<file path="src/rtl/systolic_conv1d_engine_if.sv">
// Sample-in / result-out stream pair of the 1-D convolution engine.
// The engine binds to the slave modport; the feeding/consuming side uses master.
interface systolic_conv1d_engine_if #(
  parameter int WIDTH = 8
);
  logic                    s_valid;
  logic                    s_ready;
  logic signed [WIDTH-1:0] s_data;
  logic                    m_valid;
  logic                    m_ready;
  logic signed [WIDTH-1:0] m_data;

  modport slave  (input  s_valid, s_data, m_ready, output s_ready, m_valid, m_data);
  modport master (output s_valid, s_data, m_ready, input  s_ready, m_valid, m_data);
endinterface

</file>
<file path="src/rtl/systolic_conv1d_engine.sv">
// Framed CELL_COUNT-tap signed valid-mode 1-D convolution with banked runtime weights,
// two-stage back-pressured pipeline (products, then sum/shift/saturate).
module systolic_conv1d_engine #(
  parameter  int WIDTH        = 8,
  parameter  int ACC_WIDTH    = 24,
  parameter  int CELL_COUNT   = 3,
  parameter  int KERNEL_COUNT = 4,
  parameter  int LEN_WIDTH    = 16,
  parameter  int SHIFT        = 0,
  localparam int BANK_W       = (KERNEL_COUNT > 1) ? $clog2(KERNEL_COUNT) : 1,
  localparam int CELL_W       = (CELL_COUNT > 1) ? $clog2(CELL_COUNT) : 1
) (
  input  logic                    clk,
  input  logic                    rst,
  input  logic                    i_ce,
  input  logic                    i_w_we,
  input  logic [BANK_W-1:0]       i_w_bank,
  input  logic [CELL_W-1:0]       i_w_cell,
  input  logic signed [WIDTH-1:0] i_w_data,
  input  logic                    i_start,
  input  logic [BANK_W-1:0]       i_start_bank,
  input  logic [LEN_WIDTH-1:0]    i_frame_len,
  systolic_conv1d_engine_if.slave io_strm,
  output logic                    o_busy,
  output logic                    o_done
);

  typedef enum logic [1:0] {S_IDLE, S_RUN, S_DRAIN, S_DONE} state_t;

  localparam logic signed [ACC_WIDTH-1:0] SAT_MAX = ACC_WIDTH'((1 << (WIDTH-1)) - 1);
  localparam logic signed [ACC_WIDTH-1:0] SAT_MIN = ACC_WIDTH'(-(1 << (WIDTH-1)));

  function automatic logic signed [ACC_WIDTH-1:0] shr_floor(input logic signed [ACC_WIDTH-1:0] v);
    return v >>> SHIFT;
  endfunction

  function automatic logic signed [WIDTH-1:0] sat(input logic signed [ACC_WIDTH-1:0] v);
    logic signed [WIDTH-1:0] r;
    if (v > SAT_MAX)      r = SAT_MAX[WIDTH-1:0];
    else if (v < SAT_MIN) r = SAT_MIN[WIDTH-1:0];
    else                  r = v[WIDTH-1:0];
    return r;
  endfunction

  state_t                        r_state, w_state_nxt;
  logic signed [WIDTH-1:0]       r_w [KERNEL_COUNT][CELL_COUNT];
  logic signed [WIDTH-1:0]       r_x [CELL_COUNT-1];
  logic [CELL_W-1:0]             r_fill;
  logic [BANK_W-1:0]             r_bank;
  logic [LEN_WIDTH-1:0]          r_left;
  logic signed [ACC_WIDTH-1:0]   r_prod_p1 [CELL_COUNT];
  logic                          r_vld_p1;
  logic signed [WIDTH-1:0]       r_data_p2;
  logic                          r_vld_p2;

  logic signed [WIDTH-1:0]       w_win  [CELL_COUNT];
  logic signed [ACC_WIDTH-1:0]   w_prod [CELL_COUNT];
  logic signed [ACC_WIDTH-1:0]   w_sum;
  logic                          w_stall, w_adv, w_s_ready, w_s_hs, w_primed;

  assign w_stall   = r_vld_p2 & ~io_strm.m_ready;
  assign w_adv     = i_ce & ~w_stall;
  assign w_s_ready = i_ce & (r_state == S_RUN) & (r_left != '0) & ~w_stall;
  assign w_s_hs    = io_strm.s_valid & w_s_ready;
  // A result exists only once CELL_COUNT-1 earlier samples of this frame sit in the delay line.
  assign w_primed  = (r_fill == CELL_W'(CELL_COUNT - 1));

  assign io_strm.s_ready = w_s_ready;
  assign io_strm.m_valid = r_vld_p2;
  assign io_strm.m_data  = r_data_p2;

  always_comb begin
    for (int k = 0; k < CELL_COUNT; k++) w_win[k] = '0;
    for (int k = 0; k < CELL_COUNT - 1; k++) w_win[k] = r_x[k];
    w_win[CELL_COUNT-1] = io_strm.s_data;
    for (int k = 0; k < CELL_COUNT; k++)
      w_prod[k] = ACC_WIDTH'(r_w[r_bank][k]) * ACC_WIDTH'(w_win[k]);
  end

  always_comb begin
    w_sum = '0;
    for (int k = 0; k < CELL_COUNT; k++) w_sum = w_sum + r_prod_p1[k];
  end

  always_comb begin
    w_state_nxt = r_state;
    o_busy      = (r_state != S_IDLE);
    o_done      = (r_state == S_DONE);
    case (r_state)
      S_IDLE:  if (i_start)
                 w_state_nxt = (i_frame_len < LEN_WIDTH'(CELL_COUNT)) ? S_DONE : S_RUN;
      S_RUN:   if (w_s_hs && r_left == LEN_WIDTH'(1)) w_state_nxt = S_DRAIN;
      S_DRAIN: if (!r_vld_p1 && !r_vld_p2) w_state_nxt = S_DONE;
      S_DONE:  w_state_nxt = S_IDLE;
      default: w_state_nxt = S_IDLE;
    endcase
  end

  always_ff @(posedge clk or posedge rst) begin
    if (rst) begin
      r_state <= S_IDLE;
      r_bank  <= '0;
      r_left  <= '0;
      r_fill  <= '0;
      for (int k = 0; k < CELL_COUNT - 1; k++) r_x[k] <= '0;
      for (int b = 0; b < KERNEL_COUNT; b++)
        for (int k = 0; k < CELL_COUNT; k++) r_w[b][k] <= '0;
    end else if (i_ce) begin
      r_state <= w_state_nxt;
      if (i_w_we && r_state == S_IDLE && int'(i_w_bank) < KERNEL_COUNT && int'(i_w_cell) < CELL_COUNT)
        r_w[i_w_bank][i_w_cell] <= i_w_data;
      if (r_state == S_IDLE && i_start) begin
        r_bank <= i_start_bank;
        r_left <= i_frame_len;
        r_fill <= '0;
        for (int k = 0; k < CELL_COUNT - 1; k++) r_x[k] <= '0;
      end else if (w_s_hs) begin
        r_left <= r_left - LEN_WIDTH'(1);
        if (!w_primed) r_fill <= r_fill + CELL_W'(1);
        for (int k = 0; k < CELL_COUNT - 2; k++) r_x[k] <= r_x[k+1];
        r_x[CELL_COUNT-2] <= io_strm.s_data;
      end
    end
  end

  always_ff @(posedge clk or posedge rst) begin
    if (rst) begin
      r_vld_p1  <= 1'b0;
      r_vld_p2  <= 1'b0;
      r_data_p2 <= '0;
      for (int k = 0; k < CELL_COUNT; k++) r_prod_p1[k] <= '0;
    end else if (w_adv) begin
      // stage 1: per-tap products captured on a completing sample handshake
      r_vld_p1 <= w_s_hs & w_primed;
      if (w_s_hs && w_primed) r_prod_p1 <= w_prod;
      // stage 2: tap sum, floor shift, saturation
      r_vld_p2 <= r_vld_p1;
      if (r_vld_p1) r_data_p2 <= sat(shr_floor(w_sum));
    end
  end

endmodule

</file>
<file path="src/flat_wrapper.sv">
// flat-port wrapper written by rule: the top's interface ports become plain ports
module systolic_conv1d_engine_flat 
#(
  parameter  int WIDTH        = 8,
  parameter  int ACC_WIDTH    = 24,
  parameter  int CELL_COUNT   = 3,
  parameter  int KERNEL_COUNT = 4,
  parameter  int LEN_WIDTH    = 16,
  parameter  int SHIFT        = 0,
  localparam int BANK_W       = (KERNEL_COUNT > 1) ? $clog2(KERNEL_COUNT) : 1,
  localparam int CELL_W       = (CELL_COUNT > 1) ? $clog2(CELL_COUNT) : 1
)
  (clk, rst, i_ce, i_w_we, i_w_bank, i_w_cell, i_w_data, i_start, i_start_bank, i_frame_len, o_busy, o_done, io_strm_s_valid, io_strm_s_data, io_strm_m_ready, io_strm_s_ready, io_strm_m_valid, io_strm_m_data);
  systolic_conv1d_engine_if #(.WIDTH(WIDTH)) io_strm_i ();
  input  logic clk;
  input  logic rst;
  input  logic i_ce;
  input  logic i_w_we;
  input  logic [BANK_W-1:0] i_w_bank;
  input  logic [CELL_W-1:0] i_w_cell;
  input  logic signed [WIDTH-1:0] i_w_data;
  input  logic i_start;
  input  logic [BANK_W-1:0] i_start_bank;
  input  logic [LEN_WIDTH-1:0] i_frame_len;
  output logic o_busy;
  output logic o_done;
  input wire logic [$bits(io_strm_i.s_valid)-1:0] io_strm_s_valid;
  input wire logic [$bits(io_strm_i.s_data)-1:0] io_strm_s_data;
  input wire logic [$bits(io_strm_i.m_ready)-1:0] io_strm_m_ready;
  output wire logic [$bits(io_strm_i.s_ready)-1:0] io_strm_s_ready;
  output wire logic [$bits(io_strm_i.m_valid)-1:0] io_strm_m_valid;
  output wire logic [$bits(io_strm_i.m_data)-1:0] io_strm_m_data;
  assign io_strm_i.s_valid = io_strm_s_valid;
  assign io_strm_i.s_data = io_strm_s_data;
  assign io_strm_i.m_ready = io_strm_m_ready;
  assign io_strm_s_ready = io_strm_i.s_ready;
  assign io_strm_m_valid = io_strm_i.m_valid;
  assign io_strm_m_data = io_strm_i.m_data;
  systolic_conv1d_engine #(.WIDTH(WIDTH), .ACC_WIDTH(ACC_WIDTH), .CELL_COUNT(CELL_COUNT), .KERNEL_COUNT(KERNEL_COUNT), .LEN_WIDTH(LEN_WIDTH), .SHIFT(SHIFT)) u_core (.clk(clk), .rst(rst), .i_ce(i_ce), .i_w_we(i_w_we), .i_w_bank(i_w_bank), .i_w_cell(i_w_cell), .i_w_data(i_w_data), .i_start(i_start), .i_start_bank(i_start_bank), .i_frame_len(i_frame_len), .io_strm(io_strm_i), .o_busy(o_busy), .o_done(o_done));
endmodule
</file>
<file path="config.mk">
export PLATFORM = asap7
export DESIGN_NAME = systolic_conv1d_engine_flat
export DESIGN_NICKNAME = d
export VERILOG_FILES = /design/src/rtl/systolic_conv1d_engine_if.sv /design/src/rtl/systolic_conv1d_engine.sv /design/src/flat_wrapper.sv
export SDC_FILE = /design/constraint.sdc
export NUM_CORES = 1
export LEC_CHECK = 0
export ABC_CLOCK_PERIOD_IN_PS = 840
export BUFFER_PORTS_ARGS = -buffer_cell BUFx2_ASAP7_75t_R
export CAP_MARGIN = 20
export CORE_MARGIN = 2
export CORE_UTILIZATION = 45
export CORNER = TC
export DETAILED_ROUTE_END_ITERATION = 8
export PLACE_DENSITY = 0.65
export SYNTH_ARGS = -nofsm -noshare
export SYNTH_HDL_FRONTEND = slang
export SYNTH_SLANG_ARGS = --single-unit
export TNS_END_PERCENT = 50
</file>
<file path="constraint.sdc">
# times in ps, capacitances in fF
create_clock -name clk -period 840 [get_ports clk]
set_input_delay 126 -clock clk [delete_from_list [all_inputs] [get_ports clk]]
set_output_delay 126 -clock clk [all_outputs]
set_load 10 [all_outputs]
</file>
# Word level (Yosys, flattened, before mapping)
# Cells that the tools add are included.
# op_classes
bitwise_logic,12
shift,0
n_mul,3
n_eq_ne,9
addsub,4
muxes,22
div_mod_pow,0
reduce_logical,21
order_cmp,9
# ops
op,count
$bwmux W96,1
$mux W24,3
$mux W16,4
$add A24 B24 Y24,2
$bmux W24 S2,1
$demux W24 S2,1
$mul A8 B8 Y16,3
$gt A24 B8 Y1 const B,1
$lt A24 B8 Y1 const B,1
$mux W8,3
$demux W8 S2,1
$eq A16 B1 Y1 const B,1
$lt A16 B2 Y1 const B,1
$reduce_bool A16 Y1,1
$sub A16 B1 Y16 const B,1
$mux W2,7
$reduce_and A2 Y1,5
$ge A3 B3 Y1 const B,3
$not A2 Y3,3
$logic_and A1 B1 Y1,8
$pmux W2 S4,1
$and A1 B1 Y1,7
$eq A2 B2 Y1 const B,3
$lt A3 B1 Y1 const B,2
other kinds (11),16
# word_totals
mem_count,0
rom_bits,0
ram_bits,0
output_inout_bits,12
in_bits,45
latch_bits,0
ff_bits,216

# Longest topological paths before layout
# Gate-level depths: netlist of the first run.
# logic_depth
ltp_word,8
ltp_mapped,29
mapped_depth_nobuf,24

# Worst setup path after synthesis of the first run
# OpenSTA, ideal clock, no wires.
# synth_path
path_type,register to register
startpoint,register u_core.r_bank[0]
endpoint,register u_core.r_prod_p1[70] (netlist name)
period_less_slack_ps,958.1
arrival_time_ps,949.5
t_required_ps,831.4
setup_ps,8.6
path_slack_ps,-118.1
stages_incl_launch_ff,30
cell_sequence,DFFASRHQNx1 > BUFx12f > BUFx6f > BUFx6f > BUFx3 > BUFx3 > BUFx2 > NAND2x1 > OA211x2 > NOR2x1 > OR2x2 > XNOR2x2 > FAx1 > XNOR2x2 > XNOR2x2 > OR3x1 > INVx1 > FAx1 > INVx1 > FAx1 > MAJx2 > MAJx2 > MAJx2 > MAJx2 > MAJx2 > MAJx2 > MAJx2 > MAJx2 > OA211x2 > AO21x1
# synth_between
elab_chain_cells,5
# synth_lines
element,line_no,text
"start, declared",systolic_conv1d_engine.sv:49,logic [BANK_W-1:0] r_bank;
"start signal, assigned",systolic_conv1d_engine.sv:113,r_bank <= i_start_bank;
$not A2 Y3 (not written as such),systolic_conv1d_engine.sv:77,w_prod[k] = ACC_WIDTH'(r_w[r_bank][k]) * ACC_WIDTH'(w_win[k]);
$bmux W24 S2,systolic_conv1d_engine.sv:77,
$mux W24 (not written as such) (2 in a row),systolic_conv1d_engine.sv:77,
$mul A8 B8 Y16,systolic_conv1d_engine.sv:77,
"end signal, assigned",systolic_conv1d_engine.sv:135,if (w_s_hs && w_primed) r_prod_p1 <= w_prod;
"end, declared",systolic_conv1d_engine.sv:51,logic signed [ACC_WIDTH-1:0] r_prod_p1 [CELL_COUNT];
# No other way between the ends. The select of a mux whose other input is x is not followed.
# A chain may end at the register's enable or synchronous reset.

# Worst setup path in the final report of the first run
# Same ends and word-level chain as after synthesis.

==> summary.txt, run 1 <==
outcome: finished with violations
failing checks: slew limit
DRC violations left: 0
ys flop type: DFFASRHQNx1
Die H: 28.17 um
Netlist Area Pre-Place: 262.8 um^2
ratio of cells with drive above 1 in the final layout: 0.3572
worst slew pin tran: 329.3 ps
FMAX: 1208 MHz
post-DP HPWL: 4.068 mm
Design Area, Final: 288.3 um^2
post-synthesis sequential area ratio: 0.2769
vias per std cell: 7.182
CP Data Arrival Time: 900 ps
Final Max Slew Viols: 21
final setup vio count: 0
drt pass-1 iters: 4
area delta synth->final: 9.685%
cell mode on critical path: MAJx2
Critical-path top delay cell: FAx1
startpoint types: flip-flop
Clock Tree Buf Depth: 2
Worst Setup End Kind: flip-flop
CTS clock-pin slew for the worst setup and hold paths: 15 ps
GRT Util Overall: 0.07982
Cells after Synth: 2018
cts hold-fix bufs: 0
Detailed Route Iter0 Violations: 530
DR WL/cell: 2.142 um
Period Utilization, post-route: 0.9853
die area: 793.4 um^2
placed instance area: 276.5 um^2
CTS Sinks: 192
first-pass GRT wire length: 8.316 mm
Hold Fails Final Rpt: 0
register bit total from synthesis: 192
grt total ovfl: 0
yosys synthesis warning count: 1
Ant. Diodes: 0
Synth async-reset ratio: 1.000
Die Wd: 28.17 um
Synth area leaders: DFFASRHQNx1 (28%), FAx1 (11%), XNOR2x2 (7.9%)
Post-DRT Antenna Nets: 0
Initial Util: 0.4593
Yosys top cell area share: 0.2769
delay-heaviest family, CP: adder cells
total CTS buffers: 17
largest net degree at the start of global routing: 114
WP buf/inv: 4
Slew headroom: -0.02898
Layout fillers: 2923
Worst Hold Class: in2async
Commonest cells post-synth: INVx1 (289), NAND2x1 (220), DFFASRHQNx1 (192), OA21x2 (154), FAx1 (145)
crit-path max FO: 11
total of max-cap violations: 0
buffers added on ports: 56
synth unique cells: 47
GPL Wtd Cong: 0.5853
CTS tree: built
Clock Latency Late Sink: 88 ps
CP required: 912 ps
Std-Cell Rows: 88
critical path class: reg2reg
smallest hold slack: 53.54 ps
most common cell in the netlist: INVx1
clk_skew: 13.65 ps
vias in the first global route: 15650
H-tree Lvls: 4
worst stage delay on the critical path: 66 ps
Final nets: 2442
RSZ-0062 raised after global routing: true
Avg Cell Area, Syn: 0.1302 um^2
root buf cell: BUFx8
post-route minimum period: 827.7 ps
largest area contributor in the synthesized netlist: DFFASRHQNx1
post-layout util: 0.5038
DRT Wirelength: 5.228 mm
core area: 572.2 um^2
Ports: 57
routed via count: 17530
Setup Total Neg Slack: 0 ps
-- cells by family after synthesis --
| logic type | count (synthesis) | synth area share |
|---|---|---|
| AOI/OAI and AO/OA | 389 | 0.1656 |
| DFF | 192 | 0.2769 |
| xor gates and xnor gates | 175 | 0.1073 |
| buffers and inverters | 406 | 0.08404 |
| other | 1 | 0.0001664 |
| and+or+nand+nor | 646 | 0.2213 |
| adders and majority gates | 209 | 0.1446 |
-- worst paths after layout --
check                                       endpoint  cells past startpoint  slack, ps                  from
worst max register to register  u_core.r_prod_p1[70]                     25         12      u_core.r_bank[0]
worst min register to register  u_core.r_prod_p1[24]                      1         58  u_core.r_prod_p1[24]
worst max-delay path            u_core.r_prod_p1[70]                     25         12      u_core.r_bank[0]
min in group clk                u_core.r_prod_p1[24]                      1         58  u_core.r_prod_p1[24]
worst min-delay path                  u_core.r_w[28]                      2         54                   rst
max in group asynchronous       u_core.r_prod_p1[59]                      3        558                   rst
-- routing by layer --
metal	track usage	up-vias	wire (um)
M2	0.2040	10100	2104
M7	0	-	0
M6	0	0	0
M1	-	6439	-
M5	0.01578	0	73
M3	0.1539	917	2583
M4	0.01628	75	466
-- placed cells by master, fill, tap and decap left out, drive strengths merged, types with 4 or more instances in the layout --
master     instances
INV              296
NAND2            220
DFFASRHQN        192
TIEHI            192
BUF              162
OA21             154
FA               145
XNOR2            140
NOR2             114
AND2              83
OR2               82
MAJ               64
AO21              61
OA211             59
OR3               54
AND3              45
XOR2              35
AOI21             28
OAI21             23
AO32              19
AND4              16
OAI22             15
OR4               12
OR5                8
NOR3               7
AO221              6
AO22               4
CKINVDC            4
-- final cells by class --
cell class                      instances  area [um^2]  area share
Timing Repair Buffer                  139        12.42     0.04309
Inverter                              291        12.87     0.04466
Tap cell                              176        5.132     0.01780
Multi-Input combinational cell       1419        168.6      0.5847
Clock inverter                          9        1.852    0.006423
Clock buffer                           23        6.255     0.02170
Tie cell                              192        8.398     0.02913
Sequential cell                       192        72.78      0.2525
-- metrics by stage --
step,setup WS (ps),std cells
CTS,-1.769,2415
finish,12.33,2441
detailed placement,-12.24,2376
floorplan,-46.33,2209
global route,-11.48,2441
global placement,5.646,2376
-- flip-flops by register name (all words and copies together) (netlist names) --
name / count
u_core.r_fill: 2
u_core.r_state: 2
u_core.r_bank: 2
u_core.io_strm.m_data: 8
u_core.r_w: 96
u_core.io_strm.m_valid: 1
u_core.r_prod_p1: 48
u_core.r_vld_p1: 1
u_core.r_left: 16
u_core.r_x: 16
-- repair_timing --
action,in CTS,in global routing
setup buffers,7,22
pin swaps,11,23
cloned,0,4
endpoints found under the setup margin,5,5
resized for setup,6,14
Power of run 1 is left out: the tool's default activity adds up to more than one toggle a clock period on the data nets, which glitch-free logic cannot reach.
==> run 2: changes to the inputs <==
--- a/config.mk
+++ b/config.mk
@@ -8,6 +8,7 @@
 export ABC_CLOCK_PERIOD_IN_PS = 840
 export BUFFER_PORTS_ARGS = -buffer_cell BUFx2_ASAP7_75t_R
 export CAP_MARGIN = 20
+export CORE_ASPECT_RATIO = 1.4
 export CORE_MARGIN = 2
 export CORE_UTILIZATION = 45
 export CORNER = TC
==> summary.txt, run 2 (synthesis gave the netlist of run 1 again) <==
outcome: finished, final reports clean
worst setup margin: 22.55 ps
crit-path max FO: 10
H-tree Lvls: 4
multi-input combinational cell area: 168.7 um^2
Worst Hold Class: in2async
Ports: 57
register area: 72.78 um^2
CTS clock-pin slew for the worst setup and hold paths: 15 ps
Slew headroom: 0.1585
Clock Latency Late Sink: 83 ps
worst slew pin tran: 269.3 ps
Ant. Diodes: 0
vias per std cell: 6.997
Hold Fails Final Rpt: 0
vias in the first global route: 15790
CTS tree: built
Largest regs: u_core.r_w: 96 flops, u_core.r_prod_p1: 48 flops
M4 wire len: 332 um
CTS Sinks: 192
cell mode on critical path: MAJx2
total of max-cap violations: 0
M3 wire len: 2.873 mm
FMAX: 1223 MHz
most common cell after layout, fill and taps aside: INVx1
worst stage delay on the critical path: 59 ps
Layout fillers: 2933
CP required: 913 ps
Period Utilization, post-route: 0.9732
drt pass-1 iters: 4
Die H: 32.60 um
Clock Tree Buf Depth: 2
DR WL/cell: 2.100 um
root buf cell: BUFx8
post-layout util: 0.5038
Final Max Slew Viols: 0
core area: 577.1 um^2
buffers added on ports: 56
Post-DRT Antenna Nets: 0
ratio of cells with drive above 1 in the final layout: 0.3616
post-DP HPWL: 4.096 mm
DRC violations left: 0
Die Wd: 24.43 um
commonest cells after routing, fill and taps aside: INVx1 (287), NAND2x1 (220), DFFASRHQNx1 (192), TIEHIx1 (192), OA21x2 (154)
largest reg by FF count: u_core.r_w
grt total ovfl: 0
total CTS buffers: 17
Placement Setup Slack: -13.05 ps
DRT Wirelength: 5.220 mm
wire length on M2: 1.924 mm
largest net degree at the start of global routing: 101
Initial Util: 0.4554
post-route minimum period: 817.4 ps
final setup vio count: 0
area delta synth->final: 10.62%
Worst Setup End Kind: flip-flop
first-pass GRT wire length: 8.229 mm
GPL Wtd Cong: 0.6108
Critical-path top delay cell: DFFASRHQNx1
startpoint types: flip-flop
CP Data Arrival Time: 890 ps
critical path class: reg2reg
Std-Cell Rows: 105
Detailed Route Iter0 Violations: 517
clk_skew: 8.305 ps
max reg flops: 96
Final nets: 2454
GRT Util Overall: 0.07842
die area: 796.1 um^2
routed via count: 17400
cts hold-fix bufs: 0
run 2: layer usage:
layer | part of all wire | global-route usage | up-vias
M5 | 0.017 | 0.01434 | 2
M1 | - | - | 6460
M4 | 0.064 | 0.01239 | 72
M2 | 0.37 | 0.1782 | 10090
M3 | 0.55 | 0.1730 | 776
M6 | 0.00019 | 0 | 0
M7 | 0 | 0 | -
run 2: worst max-delay path: cells and delay by family (launching register included):
kind                     cells  cell delay, ps
XOR/XNOR                     2              70
flip-flops                   1              59
buffers and inverters        6             131
AO/OA/AOI/OAI                3              97
AND/OR/NAND/NOR              5             103
adder cells (fa/ha/maj)     11             339
run 2: repair_timing:
action                     4_1_cts  5_1_grt
gates resized for setup          4       19
gates cloned                     0        5
setup endpoints to repair        3        6
setup buffers                    3       35
pin swaps                        7       35
run 2: metrics by stage:
step,hold slack (ps),instance area [um^2],TNS [ps],instances
2_1_floorplan,54.76,272.4,-89.36,2209
3_3_place_gp,56.62,277.4,-1.274,2413
3_5_place_dp,57.04,277.4,-16.30,2413
4_1_cts,56.63,286.2,0,2447
5_1_grt,55.08,290.7,-5.498,2486
6_report,55.70,290.7,0,2486
run 2: layout make-up:
type / instances / share of cell area
clock buffer: 20 / 0.02036
clock inverter: 11 / 0.008625
inverter: 291 / 0.04438
multi-input combinational: 1419 / 0.5802
sequential: 192 / 0.2503
tap: 210 / 0.02106
tie: 192 / 0.02889
timing repair buffer: 151 / 0.04614
run 2: final timing paths:
kind | from | end | slack (ps) | cells past startpoint
max in group asynchronous | rst | u_core.r_left[6] | 609 | 3
min reg2reg | u_core.r_prod_p1[48] | u_core.r_prod_p1[48] | 56 | 1
max | u_core.r_bank[0] | u_core.r_prod_p1[70] | 23 | 27
min | rst | u_core.r_prod_p1[70] | 56 | 2
max reg2reg | u_core.r_bank[0] | u_core.r_prod_p1[70] | 23 | 27
min in group clk | u_core.r_prod_p1[48] | u_core.r_prod_p1[48] | 56 | 1
Power of run 2 is left out for the same reason.
==> run 3: changes to the inputs <==
--- a/config.mk
+++ b/config.mk
@@ -8,12 +8,12 @@
 export ABC_CLOCK_PERIOD_IN_PS = 840
 export BUFFER_PORTS_ARGS = -buffer_cell BUFx2_ASAP7_75t_R
 export CAP_MARGIN = 20
-export CORE_ASPECT_RATIO = 1.4
+export CORE_ASPECT_RATIO = 0.5
 export CORE_MARGIN = 2
-export CORE_UTILIZATION = 45
+export CORE_UTILIZATION = 50
 export CORNER = TC
 export DETAILED_ROUTE_END_ITERATION = 8
-export PLACE_DENSITY = 0.65
+export PLACE_DENSITY = 0.71
 export SYNTH_ARGS = -nofsm -noshare
 export SYNTH_HDL_FRONTEND = slang
 export SYNTH_SLANG_ARGS = --single-unit
==> summary.txt, run 3 (synthesis gave the netlist of run 1 again) <==
outcome: finished, final reports clean
core area: 515.3 um^2
total of max-cap violations: 0
Ant. Diodes: 0
cts hold-fix bufs: 0
CTS tree: built
DRC violations left: 0
Std-Cell Rows: 59
Hold Fails Final Rpt: 0
CTS Sinks: 192
Clock Latency Late Sink: 88 ps
Final nets: 2435
GRT Util Overall: 0.08739
final setup vio count: 0
largest net degree at the start of global routing: 83
wire length on M2: 2.165 mm
FMAX: 1211 MHz
Layout fillers: 2675
clk_skew: 13.99 ps
min-delay src: u_core.r_prod_p1[48]
area delta synth->final: 9.208%
Final Instance Count excl. Fillers: 2406
die area: 736.2 um^2
GPL Wtd Cong: 0.5839
post-DP HPWL: 4.115 mm
CTS clock-pin slew for the worst setup and hold paths: 16 ps
commonest cells after routing, fill and taps aside: INVx1 (287), NAND2x1 (220), DFFASRHQNx1 (192), TIEHIx1 (192), OA21x2 (154)
startpoint types: flip-flop
Worst Hold Class: reg2reg
Die Wd: 36.42 um
Post-DRT Antenna Nets: 0
Placed Cells: 2337
CP required: 915 ps
Worst Setup End Kind: flip-flop
Ports: 57
ratio of cells with drive above 1 in the final layout: 0.3570
crit-path max FO: 9
CP Data Arrival Time: 901 ps
H-tree Lvls: 4
Initial Util: 0.5101
post-layout util: 0.5571
Period Utilization, post-route: 0.9827
routed via count: 17810
Detailed Route Iter0 Violations: 441
Slew headroom: 0.1524
origin of the critical flop-to-flop path: u_core.r_bank[0]
crit path launch: u_core.r_bank[0]
Die H: 20.21 um
M4 wire len: 622 um
drt pass-1 iters: 4
Final Max Slew Viols: 0
root buf cell: BUFx8
worst slew pin tran: 271.2 ps
most common cell after layout, fill and taps aside: INVx1
largest reg by FF count: u_core.r_w
Largest regs: u_core.r_w: 96 flops, u_core.r_prod_p1: 48 flops
buffers added on ports: 56
max reg flops: 96
RSZ-0062 raised after global routing: true
post-route minimum period: 825.5 ps
critical path class: reg2reg
total CTS buffers: 17
DR WL/cell: 2.205 um
M3 wire len: 2.432 mm
vias per std cell: 7.402
Clock Tree Buf Depth: 2
grt total ovfl: 0
vias in the first global route: 15760
DRT Wirelength: 5.306 mm
first-pass GRT wire length: 8.426 mm
[run 3: critical path, stage by stage, from the launching register on]
cell	delay (ps)
DFFASRHQNx1	70
BUFx6f	29
BUFx3	25
NAND2x1	9
OA211x2	39
NOR2x2	20
OR2x2	25
XNOR2x2	37
FAx1	59
XNOR2x2	42
XNOR2x2	39
OR3x1	34
INVx1	16
FAx1	22
INVx1	19
FAx1	26
MAJx2	34
MAJx2	31
MAJx2	29
MAJx2	31
MAJx2	30
MAJx2	31
MAJx2	30
MAJx2	27
OA211x2	37
AO21x1	21
[run 3: routing by layer]
metal  global-route usage  up-vias
M5                0.01414        2
M3                 0.1582     1121
M2                 0.2376    10170
M4                0.01915       88
M1                      -     6426
M6                      0        0
M7                      0        -
[run 3: area by class of cell]
cell class	instances	area (um^2)	area share
well taps	148	4.316	0.01504
clock buffers	20	5.788	0.02017
flip-flops and latches	192	72.78	0.2536
tie cells	192	8.398	0.02926
inverters	291	12.90	0.04495
multi-input cells	1419	168.8	0.5882
clock inverters	12	2.668	0.009295
repair buffers	132	11.34	0.03952
[run 3: path summary, 6_finish.rpt]
path / to / slack [ps] / depth (start not counted)
worst max register to register: u_core.r_prod_p1[70] / 15 / 25
min in group asynchronous: u_core.r_state[1] / 61 / 2
max in group asynchronous: u_core.r_w[57] / 554 / 3
worst max-delay path: u_core.r_prod_p1[70] / 15 / 25
worst min register to register: u_core.r_prod_p1[48] / 58 / 1
worst min-delay path: u_core.r_prod_p1[48] / 58 / 1
[run 3: through the flow]
stage          area [um^2]  setup slack (ps)  TNS, ps  hold slack [ps]
5_1_grt              287.0            -11.70   -41.59            58.26
6_report             287.0             14.53        0            57.99
2_1_floorplan        272.4            -46.33   -89.36            54.76
3_5_place_dp         274.5            -8.006   -22.05            58.14
4_1_cts              284.2            0.2318        0            57.70
3_3_place_gp         274.5            -4.785   -4.785            57.73
[run 3: repair_timing]
action	CTS	global route
setup endpoints to repair	4	9
resized for setup	2	16
pin swaps	13	23
setup buffers	13	24
Power of run 3 is left out for the same reason.
